**src/rtl/ps2_mouse_ctrl.sv**
```systemverilog
// ps2_mouse_ctrl
//   Brings up a PS/2 mouse through the rx/tx transceiver, then decodes
//   3-byte stream-mode movement packets.
//   Init: send 0xFF, expect 0xFA/0xAA/0x00; send 0xF4, expect 0xFA.
//   Each init fault (bad byte or timeout) retries up to MAX_RETRY times,
//   then the block parks in FAIL until ReInit or Reset.
//
// Ports:
//   Clk, Reset (sync, active-high), ReInit (restart init sequence)
//   Write/TxData             : command strobe and byte to the transceiver
//   RxData/RxDone, TxDone    : transceiver receive byte/strobe, send-complete strobe
//   Ready / Error            : in stream states / in FAIL
//   PacketValid              : 1-cycle strobe, new Buttons/DX/DY/Ovf
//   Buttons {M,R,L}, DX/DY 9-bit signed deltas, Ovf {Y,X}
module ps2_mouse_ctrl #(
    parameter int TIMEOUT   = 25000000,
    parameter int TW        = 25,
    parameter int MAX_RETRY = 3
) (
    input  logic       Clk,
    input  logic       Reset,
    input  logic       ReInit,
    output logic       Write,
    output logic [7:0] TxData,
    input  logic [7:0] RxData,
    input  logic       RxDone,
    input  logic       TxDone,
    output logic       Ready,
    output logic       Error,
    output logic       PacketValid,
    output logic [2:0] Buttons,
    output logic [8:0] DX,
    output logic [8:0] DY,
    output logic [1:0] Ovf
);

    localparam int            RW          = (MAX_RETRY < 1) ? 1 : $clog2(MAX_RETRY + 1);
    localparam logic [TW-1:0] TIMEOUT_V   = TW'(TIMEOUT);
    localparam logic [RW-1:0] MAX_RETRY_V = RW'(MAX_RETRY);

    typedef enum logic [3:0] {
        RST_SEND, RST_TX, RST_ACK, RST_BAT, RST_ID,
        EN_SEND, EN_TX, EN_ACK,
        S_B0, S_B1, S_B2,
        FAIL
    } state_t;

    state_t        state, state_d;
    logic [TW-1:0] timer, timer_d;
    logic [RW-1:0] retry, retry_d;
    // First packet byte without its always-1 sync bit: {b0[7:4], b0[2:0]}
    logic [6:0]    b0, b0_d;
    logic [7:0]    b1, b1_d;

    logic          write_d, pv_d;
    logic [7:0]    tx_data_d;
    logic [2:0]    buttons_d;
    logic [8:0]    dx_d, dy_d;
    logic [1:0]    ovf_d;
    logic          timer_run, timed_out, init_fault;

    always_comb begin
        timer_run  = !(state inside {S_B0, FAIL, RST_SEND, EN_SEND});
        timed_out  = timer_run && (timer >= TIMEOUT_V);

        state_d    = state;
        retry_d    = retry;
        b0_d       = b0;
        b1_d       = b1;
        write_d    = 1'b0;
        tx_data_d  = TxData;
        pv_d       = 1'b0;
        buttons_d  = Buttons;
        dx_d       = DX;
        dy_d       = DY;
        ovf_d      = Ovf;
        init_fault = 1'b0;

        case (state)
            RST_SEND: begin
                write_d   = 1'b1;
                tx_data_d = 8'hFF;
                state_d   = RST_TX;
            end
            RST_TX: begin
                if (TxDone)         state_d    = RST_ACK;
                else if (timed_out) init_fault = 1'b1;
            end
            RST_ACK: begin
                if (RxDone) begin
                    if (RxData == 8'hFA) state_d    = RST_BAT;
                    else                 init_fault = 1'b1;
                end else if (timed_out) init_fault = 1'b1;
            end
            RST_BAT: begin
                if (RxDone) begin
                    if (RxData == 8'hAA) state_d    = RST_ID;
                    else                 init_fault = 1'b1;
                end else if (timed_out) init_fault = 1'b1;
            end
            RST_ID: begin
                if (RxDone) begin
                    if (RxData == 8'h00) state_d    = EN_SEND;
                    else                 init_fault = 1'b1;
                end else if (timed_out) init_fault = 1'b1;
            end
            EN_SEND: begin
                write_d   = 1'b1;
                tx_data_d = 8'hF4;
                state_d   = EN_TX;
            end
            EN_TX: begin
                if (TxDone)         state_d    = EN_ACK;
                else if (timed_out) init_fault = 1'b1;
            end
            EN_ACK: begin
                if (RxDone) begin
                    if (RxData == 8'hFA) state_d    = S_B0;
                    else                 init_fault = 1'b1;
                end else if (timed_out) init_fault = 1'b1;
            end
            // Bytes without the sync bit are dropped so the stream can realign.
            S_B0: begin
                if (RxDone && RxData[3]) begin
                    b0_d    = {RxData[7:4], RxData[2:0]};
                    state_d = S_B1;
                end
            end
            S_B1: begin
                if (RxDone) begin
                    b1_d    = RxData;
                    state_d = S_B2;
                end else if (timed_out) state_d = S_B0;
            end
            S_B2: begin
                if (RxDone) begin
                    buttons_d = b0[2:0];
                    dx_d      = {b0[3], b1};
                    dy_d      = {b0[4], RxData};
                    ovf_d     = {b0[6], b0[5]};
                    pv_d      = 1'b1;
                    state_d   = S_B0;
                end else if (timed_out) state_d = S_B0;
            end
            FAIL:    state_d = FAIL;
            default: state_d = RST_SEND;
        endcase

        if (init_fault) begin
            if (retry < MAX_RETRY_V) begin
                retry_d = retry + 1'b1;
                state_d = RST_SEND;
            end else begin
                state_d = FAIL;
            end
        end

        // ReInit wins over any strobe in the same cycle, including a packet
        // completion; visible data outputs keep their last values.
        if (ReInit) begin
            state_d   = RST_SEND;
            retry_d   = '0;
            write_d   = 1'b0;
            tx_data_d = TxData;
            pv_d      = 1'b0;
            buttons_d = Buttons;
            dx_d      = DX;
            dy_d      = DY;
            ovf_d     = Ovf;
        end

        if (state_d != state) timer_d = '0;
        else if (timer_run)   timer_d = timer + 1'b1;
        else                  timer_d = timer;
    end

    always_ff @(posedge Clk) begin
        if (Reset) begin
            state       <= RST_SEND;
            timer       <= '0;
            retry       <= '0;
            b0          <= '0;
            b1          <= '0;
            Write       <= 1'b0;
            TxData      <= '0;
            Ready       <= 1'b0;
            Error       <= 1'b0;
            PacketValid <= 1'b0;
            Buttons     <= '0;
            DX          <= '0;
            DY          <= '0;
            Ovf         <= '0;
        end else begin
            state       <= state_d;
            timer       <= timer_d;
            retry       <= retry_d;
            b0          <= b0_d;
            b1          <= b1_d;
            Write       <= write_d;
            TxData      <= tx_data_d;
            Ready       <= state_d inside {S_B0, S_B1, S_B2};
            Error       <= (state_d == FAIL);
            PacketValid <= pv_d;
            Buttons     <= buttons_d;
            DX          <= dx_d;
            DY          <= dy_d;
            Ovf         <= ovf_d;
        end
    end

endmodule

```
**config.mk**
```make
export PLATFORM = ihp-sg13g2
export DESIGN_NAME = ps2_mouse_ctrl
export DESIGN_NICKNAME = d
export VERILOG_FILES = /design/src/rtl/ps2_mouse_ctrl.sv
export SDC_FILE = /design/constraint.sdc
export NUM_CORES = 1
export LEC_CHECK = 0
export ABC_CLOCK_PERIOD_IN_PS = 2350
export BUFFER_PORTS_ARGS = -buffer_cell sg13g2_buf_2
export CAP_MARGIN = 0
export CORE_MARGIN = 35
export CORE_UTILIZATION = 30
export DETAILED_ROUTE_END_ITERATION = 6
export GPL_ROUTABILITY_DRIVEN = 1
export SLEW_MARGIN = 20
export SYNTH_ARGS = -nofsm -noshare
export SYNTH_HDL_FRONTEND = slang
export SYNTH_SLANG_ARGS = --single-unit
```
**constraint.sdc**
```tcl
create_clock -name Clk -period 2.35 [get_ports Clk]
set_clock_uncertainty 0.05 [all_clocks]
set_input_delay 0.235 -clock Clk [delete_from_list [all_inputs] [get_ports Clk]]
set_output_delay 0.235 -clock Clk [all_outputs]
set_load 0.05 [all_outputs]
```
==> impl_metrics.csv, run 1 <==
group,metric,value,unit
power_and_ir_drop,ir_worst_vdd,14.0,mV
critical_path,crit_start,"timer[11]",
placed_design,finalWeightedCongestion,0.516,
critical_path,cp-end-kind,"flop",
timing,setup_viol,0,
timing,fanout_violations,1,
power_and_ir_drop,report.power.total,3.40,mW
route,drt-initial-drc-count,169,
critical_path,r2r_cells,10,
power_and_ir_drop,p_per_area,388,nW/um^2
finish,drive_gt1_share,11.2,%
hold_path,hp-class,"input port to flop",
floorplanning,die_h,224,um
status,status,"complete, but fails checks",
route,wl_per_cell,23.4,um
job,max_cap_violations,0,
finish,area_growth_syn_to_layout,23.4,%
synthesis,syn_area_per_cell,15.9,sq um
placed_design,portBuffers,47,
timing,slew_headroom,80.8,%
floorplanning,start_util,31.3,%
synthesis,ys_seq_area_share,51.8,%
floorplanning,ios,48,
clock_tree,cts_buffers,17,
route,antenna_left,0,
global_route,grt_pass1_vias,3394,
clock_tree,numClockSinks,75,
clock_tree,clk_latency,0.29,ns
timing,drv_slew,0,
synthesis,yosys_warnings,1,
timing,finalCriticalPeriod,2.07,ns
clock_tree,clockBufferDepth,2,
synthesis,yosysUniqueCellTypes,32,
critical_path,timing.rr.start,"timer[11]",
timing,fmax,0.483,GHz
timing,final.setup.tns,0,ns
clock_tree,cts.repair.resized,0,
floorplanning,design.die.area,50100,sq um
finish,nets,600,
power_and_ir_drop,leakagePower,908,nW
critical_path,crit_type,"flop to flop",
global_route,grt-ovfl-total,0,
clock_tree,postCtsSetupRepairBufs,0,
clock_tree,clk_pin_slew_worst_paths,0.03,ns
status,violations,"fanout limit",
global_route,grt_pass1_wl,21900,um
critical_path,crit_fanout,8,
floorplanning,nWellTaps,0,
clock_tree,tritoncts,"done",
floorplanning,die_x,224,um
clock_tree,clockRootBuffer,"buf_8",
route,first_pass_iters,4,
route,routed_via_density,5.57,
critical_path,critPathLaunchType,"flop",
route,drc_errors,0,
finish,fill_cells,1434,
critical_path,cp.arrival,2.19,ns
timing,worstMarginPinSlew,0.481,ns
route,vias,3288,
global_route,grt_max_degree,17,
floorplanning,core-area,22600,sq um
global_route,grtUsageTotal,3.72,%
placed_design,place_hpwl,10900,um
clock_tree,cts-htree-levels,4,
timing,finalCritPeriodShare,88.2,%
clock_tree,cts_hold_buf,0,
critical_path,worstPathRequired,2.47,ns
hold_path,hold_path_depth,2,
global_route,antenna_found_initial,0,
timing,hold_viol,0,
synthesis,synthCells,446,
floorplanning,num_rows,39,
finish,diodes,0,
timing,rsz0062_at_grt,"false",
hold_path,worstHoldStart,"Reset",
route,routed_wl,13800,um
synthesis,ys_seq_elements,75,
synthesis,syn-cell-area,7090,sq um
## placed cells by master, fill, tap and decap left out, drive strengths merged, types with 9 or more instances in the layout
cell type   n
a21oi      51
buf        95
dfrbpq     75
inv        12
nand2      97
nand2b     17
nand3       9
nor2       22
nor2b      12
nor3       38
o21ai      14
tiehi      75
xnor2      11
xor2       15
## final timing paths
check | slack [ns] | endpoint
min | 0.1 | b1[0]
max | 0.28 | timer[7]
max reg2reg | 0.28 | timer[7]
min reg2reg | 0.24 | Ovf[1]
## sequential cells by signal, indices dropped and copies added, names as in the netlist
| name | count |
|---|---|
| DY | 9 |
| Buttons | 3 |
| retry | 2 |
| Error | 1 |
| TxData | 2 |
| b1 | 8 |
| Write | 1 |
| state | 4 |
| DX | 9 |
| timer | 25 |
| Ready | 1 |
| PacketValid | 1 |
| b0 | 7 |
| Ovf | 2 |
## cell type report
cell class | instances | area (sq um) | area share, %
clock buffer | 17 | 749 | 8.56
clock inverter | 5 | 27.2 | 0.311
inverter | 7 | 38.1 | 0.435
multi-input combinational | 333 | 3070 | 35.0
sequential | 75 | 3670 | 42.0
tie | 75 | 544 | 6.22
timing repair buffer | 78 | 651 | 7.44
## where the power goes
group | internal [mW] | switching, mW | total (mW)
Sequential | 1.74 | 0.00858 | 1.75
Combinational | 0.0572 | 0.141 | 0.198
Clock | 1.02 | 0.424 | 1.45
## through the flow
stage          cell area [sq um]  cells  utilization, %  setup slack (ns)  hold slack (ns)
4_1_cts                     8750    590            38.6             0.278           0.0811
5_1_grt                     8750    590            38.6            0.0378           0.0903
2_1_floorplan               7630    520               -             0.575            0.223
3_5_place_dp                7970    568            35.2             0.297            0.236
6_report                    8750    590            38.6             0.278           0.0998
3_3_place_gp                7970    568            35.2             0.390            0.233
## metal layers
metal / track usage [%] / wire length, um
Metal5: 0 / 0
Metal4: 0 / 241
Metal3: 6.26 / 6450
Metal2: 8.89 / 7100
## logic make-up (layout without fill, tap and decap cells)
kind of cell,count (synthesis),count (layout),synth area share (%)
other,1,75,0.102
buffers and inverters,37,107,4.84
xor gates and xnor gates,26,26,5.32
AOI/OAI and AO/OA,74,74,9.98
and+or+nand+nor,231,231,27.4
DFF,75,75,51.8
muxes,2,2,0.512
## worst max-delay path, stage by stage, from the launching register on
cell and delay [ns]:
dfrbpq_1 0.24, and4_2 0.22, nand2_1 0.07, o21ai_1 0.22, nand4_1 0.21, a21o_1 0.21, a22oi_1 0.15, xor2_1 0.15
buf_1 0.16, buf_1 0.19, nor3_1 0.07
## cell usage after synthesis
cell      count  area [sq um]
a21o_1        3          38.1
a21oi_1      51           463
a221oi_1      4          58.1
a22oi_1       2          21.7
and2_1        8          72.6
and3_1        1          12.7
and4_1        1          14.5
and4_2        1          16.3
buf_1        21           152
buf_2         1          9.07
buf_4         5          72.6
buf_8         3          70.8
dfrbpq_1     75          3670
inv_1         7          38.1
mux2_1        2          36.3
nand2_1      97           704
nand2b_1     17           154
nand3_1       9          81.6
nand3b_1      2          25.4
nand4_1       8          87.1
nor2_1       22           160
nor2b_1      11          99.8
nor2b_2       1          12.7
nor3_1       38           345
nor4_1        8          87.1
o21ai_1      14           127
or2_1         5          45.4
or3_1         1          12.7
or4_1         1          14.5
tiehi         1          7.26
xnor2_1      11           160
xor2_1       15           218
(Power assumes the default switching activity.)
==> run 2, diff against run 1 <==
- ABC_AREA: not set -> 1
- BUFFER_PORTS_ARGS: -buffer_cell sg13g2_buf_2 -> not set
- CTS_BUF_LIST: not set -> sg13g2_buf_16
- DONT_BUFFER_PORTS: not set -> 1
==> run 2 against run 1 <==
  * The flow still finishes with violations (fanout limit)
  * Critical path depth up 4
  * Wire length down 15%
  * Final area down 7.2%
  * Synthesized cell count down 2.5%
  * Fmax about the same
  * Die area down 3.3%
  * Clock power about the same
  * Highest routed layer unchanged
  * Combinational power down 51%
  * Cell count down 8.6%
  * Utilization down 0.89 points
  * Hold slack worse by 0.069 ns
==> impl_metrics.csv, run 2 <==
group,metric,value,unit
critical_path,crit_slowest_cell,"dfrbpq_1",
synthesis,synthCells,435,
critical_path,critPathBufInv,2,
finish,stdcell_area,8120,sq um
finish,top_regs,"timer (25), DX (9), DY (9)",
route,drt-metal2-wl,5990,um
floorplanning,nWellTaps,0,
clock_tree,clk_pin_slew_worst_paths,0.02,ns
synthesis,syn-cell-area,6750,sq um
critical_path,worstPathCellList,"nor2_2 -> nand2_2 -> nand2_2 -> nor2_2 -> nand3_1 -> nor3_2 -> nand3_1 -> nor3_2 -> nand3_1 -> buf_4 -> inv_2 -> nand3_1 -> xnor2_1 -> nor2_2",
critical_path,crit_family,"simple AND/OR/NAND/NOR gates",
floorplanning,die_x,220,um
synthesis,muxShareOfSynthArea,0,%
clock_tree,cts_buffers,17,
critical_path,cp-end-kind,"flop",
timing,drv_slew,0,
global_route,grt_max_degree,17,
floorplanning,num_rows,38,
critical_path,crit_type,"flop to flop",
timing,fmax,0.483,GHz
route,routed_via_density,5.48,
synthesis,synth.area.top_cells,"dfrbpq_1 (54%), a21oi_1 (6.7%), o21ai_1 (5.5%)",
clock_tree,cts-htree-levels,4,
timing,slew_headroom,74.4,%
synthesis,synth-xor-area-share,4.09,%
timing,rsz0062_at_grt,"false",
placed_design,finalWeightedCongestion,0.505,
placed_design,portBuffers,0,
route,first_pass_iters,4,
synthesis,synth_compound_area_share,12.6,%
global_route,grt_pass1_wl,17900,um
clock_tree,tritoncts,"done",
job,max_cap_violations,0,
global_route,antenna_found_initial,0,
synthesis,synth_commonest_cells,"dfrbpq_1 (75), inv_1 (55), a21oi_1 (50)",
finish,fill_cells,1350,
finish,regMostFlops,"timer",
finish,largest_reg_flops,25,
synthesis,synth_top_area_cell,"dfrbpq_1",
hold_path,hp-class,"input port to flop",
power_and_ir_drop,leakagePower,876,nW
synthesis,synth_comb_area_leader,"simple AND/OR/NAND/NOR gates",
floorplanning,start_util,31.4,%
floorplanning,ios,48,
global_route,grt-ovfl-total,0,
finish,nets,549,
synthesis,synthSimpleGateAreaFrac,21.1,%
synthesis,synth_top_area_share,54.5,%
timing,worstMarginPinSlew,0.642,ns
clock_tree,clockRootBuffer,"buf_16",
critical_path,cp.arrival,2.10,ns
global_route,grtUsageTotal,3.21,%
synthesis,synth_ff_type,"dfrbpq_1",
finish,diodes,0,
synthesis,post-synth-top-count-cell,"dfrbpq_1",
timing,finalCritPeriodShare,88.1,%
power_and_ir_drop,p_per_area,410,nW/um^2
clock_tree,clockBufferDepth,2,
status,status,"complete, but fails checks",
placed_design,place_hpwl,9230,um
status,violations,"fanout limit",
floorplanning,core-area,21500,sq um
timing,final.setup.tns,0,ns
route,vias,2952,
clock_tree,numClockSinks,75,
route,route.metal4.wl,585,um
finish,postLayoutCoreUtil,37.8,%
clock_tree,clk_latency,0.22,ns
route,wl_metal3,5180,um
route,wl_per_cell,21.8,um
synthesis,yosysUniqueCellTypes,25,
critical_path,crit_fanout,8,
power_and_ir_drop,report.power.total,3.33,mW
finish,drive_gt1_share,7.05,%
critical_path,worstPathRequired,2.38,ns
power_and_ir_drop,ir_worst_vdd,4.22,mV
timing,finalCriticalPeriod,2.07,ns
floorplanning,design.die.area,48400,sq um
critical_path,critPathLaunchType,"flop",
synthesis,yosys_warnings,1,
synthesis,ys_seq_elements,75,
clock_tree,cts.repair.resized,0,
timing,setup_viol,0,
floorplanning,die_h,220,um
route,routed_wl,11800,um
finish,mostFrequentLayoutCells,"dfrbpq_1 (75), tiehi (75), inv_1 (60)",
finish,area_growth_syn_to_layout,20.4,%
synthesis,ys_seq_area_share,54.5,%
critical_path,crit_path_frequent_cell,"nand3_1",
timing,fanout_violations,1,
timing,hold_viol,0,
placed_design,place_area,7280,sq um
route,antenna_left,0,
critical_path,slowest_delay,0.27,ns
timing,holdWs,0.0304,ns
route,drt-initial-drc-count,133,
global_route,grt_pass1_vias,2866,
route,drc_errors,0,
synthesis,syn_area_per_cell,15.5,sq um
==> run 2: repair_timing <==
item,CTS,global route
hold buffers,0,1
endpoints found under the hold margin,0,2
setup endpoints to repair,0,6
setup buffers,0,3
==> run 2: final timing paths <==
check             slack (ns)        end     start  cells past startpoint
setup reg to reg        0.28  timer[24]  state[1]                     14
setup / recovery        0.28  timer[24]  state[1]                     14
hold reg to reg         0.25   retry[1]  retry[1]                      2
hold / removal          0.03   state[2]     Reset                      1
==> run 2: cell families (layout without fill, tap and decap cells) <==
kind of cell	Yosys count	in the layout
compound gates	93	93
simple gates	167	167
other cells	1	75
xor+xnor	19	19
flops	75	75
buf+inv	80	110
==> run 2: worst register-to-register path, stage by stage, from the launching register on <==
cell	delay (ns)
dfrbpq_1	0.27
nor2_2	0.10
nand2_2	0.07
nand2_2	0.06
nor2_2	0.10
nand3_1	0.16
nor3_2	0.15
nand3_1	0.21
nor3_2	0.19
nand3_1	0.13
buf_4	0.11
inv_2	0.04
nand3_1	0.11
xnor2_1	0.14
nor2_2	0.06
==> run 2: layer usage <==
metal   vias up  global-route usage, %  part of all wire [%]
Metal4        0                  0.222                   5.0
Metal2     1287                   7.72                    51
Metal1     1586                      -                     -
Metal3       79                   5.17                    44
Metal5        -                      0                     0
==> run 2: area by class of cell <==
| type | count | area (sq um) | area share (%) |
|---|---|---|---|
| sequential | 75 | 3670 | 45.2 |
| multi-input combinational | 279 | 2550 | 31.4 |
| clock buffer | 17 | 771 | 9.50 |
| tie | 75 | 544 | 6.70 |
| inverter | 59 | 328 | 4.04 |
| timing repair buffer | 29 | 229 | 2.82 |
| clock inverter | 5 | 27.2 | 0.335 |
==> run 2: through the flow <==
stage               worst slack [ns]  cells
finish                         0.280    539
global route                 0.00195    539
CTS                            0.165    535
detailed placement             0.182    513
global placement               0.217    513
floorplan                      0.417    509
==> run 2: report_power, final <==
part	internal, mW	switching, mW
combinational	0.0218	0.0756
clock	1.05	0.429
sequential	1.74	0.0130
